==> config.mk <==
export PLATFORM = ihp-sg13g2
export DESIGN_NAME = grid_cell_arbiter
export DESIGN_NICKNAME = d
export VERILOG_FILES = /design/src/rtl/grid_cell_arbiter.sv
export SDC_FILE = /design/constraint.sdc
export NUM_CORES = 1
export LEC_CHECK = 0
export ABC_CLOCK_PERIOD_IN_PS = 1800
export BUFFER_PORTS_ARGS = -buffer_cell sg13g2_buf_2
export CORE_MARGIN = 20
export CORE_UTILIZATION = 30
export DETAILED_ROUTE_END_ITERATION = 10
export GPL_TIMING_DRIVEN = 0
export SETUP_SLACK_MARGIN = 0.1
export SLEW_MARGIN = 20
export SYNTH_ARGS = -nofsm -noshare
export SYNTH_HDL_FRONTEND = slang
export SYNTH_SLANG_ARGS = --single-unit
==> constraint.sdc <==
create_clock -name clk -period 1.8 [get_ports clk]
set_clock_uncertainty 0.1 [all_clocks]
set_input_delay 0.09 -clock clk [delete_from_list [all_inputs] [get_ports clk]]
set_output_delay 0.09 -clock clk [all_outputs]
set_load 0.005 [all_outputs]
==> src/rtl/grid_cell_arbiter.sv <==
// grid_cell_arbiter
// Holds the colour of every cell of the 4x4 board. Game logic (A) and user
// input (B) share one write port under round-robin arbitration. A fill
// sweep can paint every cell with one colour, and the VGA renderer reads
// cells through a registered, read-before-write port.
module grid_cell_arbiter #(
    parameter int              CELLS     = 16,
    parameter int              AW        = 4,
    parameter int              DW        = 3,
    parameter logic [DW-1:0]   RST_COLOR = 3'b000
) (
    input  logic          clk,
    input  logic          rst,

    input  logic [AW-1:0] posicion,
    output logic [DW-1:0] dirColor,

    input  logic          a_req,
    input  logic [AW-1:0] a_addr,
    input  logic [DW-1:0] a_data,
    output logic          a_ack,

    input  logic          b_req,
    input  logic [AW-1:0] b_addr,
    input  logic [DW-1:0] b_data,
    output logic          b_ack,

    input  logic          fill_start,
    input  logic [DW-1:0] fill_color,
    output logic          busy,
    output logic          fill_done
);

    localparam logic [0:0]    ST_IDLE  = 1'b0;
    localparam logic [0:0]    ST_FILL  = 1'b1;
    localparam logic [AW-1:0] CNT_LAST = AW'(CELLS - 1);

    logic [0:0]    state;
    logic [AW-1:0] cnt;
    logic [DW-1:0] fill_col;
    // High when B received the most recent grant; A then wins the next tie.
    logic          last_b;

    logic          grant_a;
    logic          grant_b;
    logic          wr_en;
    logic [AW-1:0] wr_addr;
    logic [DW-1:0] wr_data;

    logic [DW-1:0] cells [CELLS];

    // Arbitration and write-port selection. A fill_start cycle in IDLE
    // grants nobody, so pending requests simply wait out the sweep.
    always_comb begin
        grant_a = 1'b0;
        grant_b = 1'b0;
        wr_en   = 1'b0;
        wr_addr = '0;
        wr_data = '0;
        if (state == ST_FILL) begin
            wr_en   = 1'b1;
            wr_addr = cnt;
            wr_data = fill_col;
        end else if (!fill_start) begin
            if (a_req && (!b_req || last_b)) begin
                grant_a = 1'b1;
            end else if (b_req) begin
                grant_b = 1'b1;
            end
            if (grant_a) begin
                wr_en   = 1'b1;
                wr_addr = a_addr;
                wr_data = a_data;
            end else if (grant_b) begin
                wr_en   = 1'b1;
                wr_addr = b_addr;
                wr_data = b_data;
            end
        end
    end

    assign a_ack = grant_a;
    assign b_ack = grant_b;
    assign busy  = (state == ST_FILL);

    // Control: IDLE/FILL sequencing, sweep counter, round-robin history and
    // the single-cycle fill_done pulse raised by the final sweep write.
    always_ff @(posedge clk or posedge rst) begin
        if (rst) begin
            state     <= ST_IDLE;
            cnt       <= '0;
            fill_col  <= RST_COLOR;
            last_b    <= 1'b1;
            fill_done <= 1'b0;
        end else begin
            fill_done <= 1'b0;
            case (state)
                ST_IDLE: begin
                    if (fill_start) begin
                        state    <= ST_FILL;
                        cnt      <= '0;
                        fill_col <= fill_color;
                    end else if (grant_a) begin
                        last_b <= 1'b0;
                    end else if (grant_b) begin
                        last_b <= 1'b1;
                    end
                end
                ST_FILL: begin
                    // fill_start is deliberately not looked at here, so a
                    // running sweep cannot be restarted.
                    cnt <= cnt + 1'b1;
                    if (cnt == CNT_LAST) begin
                        state     <= ST_IDLE;
                        cnt       <= '0;
                        fill_done <= 1'b1;
                    end
                end
                default: begin
                    state <= ST_IDLE;
                    cnt   <= '0;
                end
            endcase
        end
    end

    // Cell storage: one write per cycle from whichever source owns the port.
    always_ff @(posedge clk or posedge rst) begin
        if (rst) begin
            for (int i = 0; i < CELLS; i++) begin
                cells[i] <= RST_COLOR;
            end
        end else if (wr_en) begin
            cells[wr_addr] <= wr_data;
        end
    end

    // Registered read port; sampling the array at the same edge as a write
    // returns the pre-write colour.
    always_ff @(posedge clk or posedge rst) begin
        if (rst) begin
            dirColor <= RST_COLOR;
        end else begin
            dirColor <= cells[posicion];
        end
    end

endmodule

==> reports/metrics.yaml <==
outcome:
  status: "finished, violations left"
  violations: "max-fanout violations"
routing:
  wl_metal3_mm: 4.85
  drtIter0Drc: 53
  firstDrtPassIters: 4
  wirelength_mm: 10.3
  wl_metal4_um: 51
  vias: 2067
  routedLengthmetal2_mm: 5.35
  drcViolationCount: 0
  via_per_inst: 6.42
  route.detailed.wl_per_inst_um: 31.8
  ant_nets: 0
power_and_ir_drop:
  swShare_pct: 23.4
  clkPwrFrac_pct: 17.9
  p_comb_share_pct: 32.2
  p_total_uw: 5860
  ir_drop_mv: 6.89
  internal_power_uw: 4480
  pwr_density_cell_nw_per_um2: 860
  p_sw_uw: 1370
  p_seq_share_pct: 49.9
  p_leak_uw: 0.744
clock_tree:
  cts-htree-levels: 4
  clk_pin_slew_ps: 30
  cts-root-buf: "buf_4"
  cts_made_buffers: 17
  clock_sinks: 61
  cts_tree: "built"
  clockBufferDepth: 2
  insertion_delay_ps: 330
finish:
  area_growth_pct: 24.0
  final-instance-count-excl-fill: 322
  seq_area_sq_um: 2990
  antennaDiodeCount: 0
  mostFrequentLayoutCell: "dfrbpq_1"
  nNetsFinal: 347
  fill_cells: 1071
  multi_input_area_sq_um: 2270
  drive_gt1_share_pct: 28.6
  mostFrequentLayoutCells: "dfrbpq_1, mux2_1, buf_2"
grt:
  grt_first_pass_wirelength_mm: 15.6
  grt_use_total_pct: 4.69
  grt_antenna_before_repair: 0
  gr-total-overflow: 0
  grt_pass1_vias: 2292
  grt_max_degree: 17
timing:
  finalHoldViolCount: 0
  tns_ps: 0
  setup_viol: 0
  setup_slack_ps: 185
  maxSlewViolCount: 0
  max_freq_mhz: 619
  min_period_over_period_pct: 89.7
  worst_pin_slew_ps: 366
  maxSlewHeadroom_pct: 85.4
  rsz0062_at_grt: "no"
  drv_fanout: 1
  post-route-min-period_ps: 1610
placement:
  dp_hpwl_mm: 7.39
  dp.cells: 267
  port_buffers: 32
  dpl_worst_slack_ps: -370
  gp_congestion: 0.539
die:
  io_pins: 33
  die_h_um: 175
  fp.dieArea_sq_um: 30700
  coreArea_sq_um: 17800
  nWellTaps: 0
  initial_utilization_pct: 30.8
  die_w_um: 175
  placementRows: 35
worst_setup_path:
  startpoint_type: "flop"
  crit_fanout: 8
  path_class: "reg -> reg"
  worstPathRequired_ps: 1920
  crit_arrival_ps: 1730
  crit_path_end_kind: "flop"
synthesis:
  synth_seq_cells: 61
  synth_top_area_share_pct: 54.4
  yosysSeqAreaShare_pct: 54.4
  ys.warnings.count: 1
  synth_cell_type_count: 27
  synth_area_leaders: "dfrbpq_1, mux2_1, mux4_1"
  netlist_area_sq_um: 5490
  synth_nets: 243
  syn-instance-count: 217
  netlist.top_cell.by_area: "dfrbpq_1"
  avgSynthCellArea_sq_um: 25.3
min_path:
  hold_path.class: "in -> reg"
job:
  cap_violations: 0
==> worst paths after layout <==
path / cells after the start / slack (ps) / startpoint / to
min in group asynchronous: 4 / 150 / rst / cells[36]$_DFFE_PP0P_
hold / removal: 5 / 30 / fill_start / busy$_DFF_PP0_
max in group asynchronous: 5 / 1080 / rst / cells[20]$_DFFE_PP0P_
setup reg to reg: 9 / 190 / busy$_DFF_PP0_ / cells[1]$_DFFE_PP0P_
setup / recovery: 9 / 190 / busy$_DFF_PP0_ / cells[1]$_DFFE_PP0P_
hold reg to reg: 1 / 220 / cells[24]$_DFFE_PP0P_ / cells[24]$_DFFE_PP0P_
==> metrics by stage <==
stage          hold WS [ps]  instance area (sq um)  util [%]
6_report               26.4                   6810      38.1
5_1_grt                13.0                   6810      38.1
4_1_cts                18.5                   6660      37.3
3_5_place_dp            179                   5910      33.1
3_3_place_gp            180                   5780      32.4
2_1_floorplan           113                   5490         -
==> final cells by class <==
class | instances | area share, %
clock buffer | 17 | 5.76
buffer | 14 | 3.22
timing repair buffer | 85 | 12.7
inverter | 10 | 0.800
multi-input combinational | 132 | 33.3
sequential | 61 | 43.9
clock inverter | 3 | 0.240
==> critical path, cell delays in order (launching register included) <==
cell,delay [ps]
dfrbpq_2,200
buf_16,80
buf_4,90
nor2_2,70
buf_2,120
and4_1,190
or3_1,90
buf_2,130
and4_2,250
mux2_1,170
==> power by group through the flow <==
stage / Clock [uW] / Combinational [uW] / Sequential, uW
6_report: 1050 / 1880 / 2920
5_1_grt: 1120 / 2010 / 2980
4_1_cts: 1060 / 1750 / 2930
3_5_place_dp: 0 / 1580 / 2940
3_3_place_gp: 0 / 1510 / 2940
2_1_floorplan: 0 / 1220 / 2870
==> per-layer routing <==
| metal | global-route usage (%) | part of all wire (%) | vias up |
|---|---|---|---|
| Metal1 | - | - | 1098 |
| Metal2 | 11.1 | 52 | 958 |
| Metal3 | 8.01 | 47 | 11 |
| Metal4 | 0 | 0.50 | 0 |
| Metal5 | 0 | 0 | - |
==> state kept, by name, indices dropped and copies added (netlist names) <==
| name | count |
|---|---|
| dirColor | 3 |
| fill_done | 1 |
| cells | 48 |
| last_b | 1 |
| busy | 1 |
| fill_col | 3 |
| cnt | 4 |
==> synth_stat cells (all sizes together) <==
| master | n |
|---|---|
| and3 | 3 |
| mux4 | 15 |
| xor2 | 1 |
| inv | 10 |
| nand3 | 4 |
| mux2 | 51 |
| and2 | 2 |
| nand2 | 5 |
| nand2b | 1 |
| and4 | 7 |
| buf | 14 |
| a21o | 1 |
| dfrbpq | 61 |
| o21ai | 5 |
| nor4 | 4 |
| nand4 | 15 |
| xnor2 | 2 |
| nor2 | 4 |
| nor3 | 2 |
| or2 | 2 |
| or3 | 2 |
| a22oi | 6 |
==> kinds of logic (layout without fill, tap and decap cells) <==
logic type             Yosys count  count (layout)  synth area share, %
multiplexers                    66              66                 27.3
buffers and inverters           24             129                 4.33
flip-flops                      61              61                 54.4
AO/OA/AOI/OAI                   12              12                 2.24
XOR/XNOR                         3               3                0.793
AND/OR/NAND/NOR                 51              51                 11.0
==> repair_timing <==
action / in CTS / in global routing
pin swaps: 15 / 8
gates cloned: 0 / 0
resized for setup: 19 / 7
hold buffers: 7 / 0
setup buffers: 15 / 13
hold endpoints to repair: 7 / 0
setup endpoints to repair: 50 / 46
Note: power is estimated with default switching activity, not from simulation.
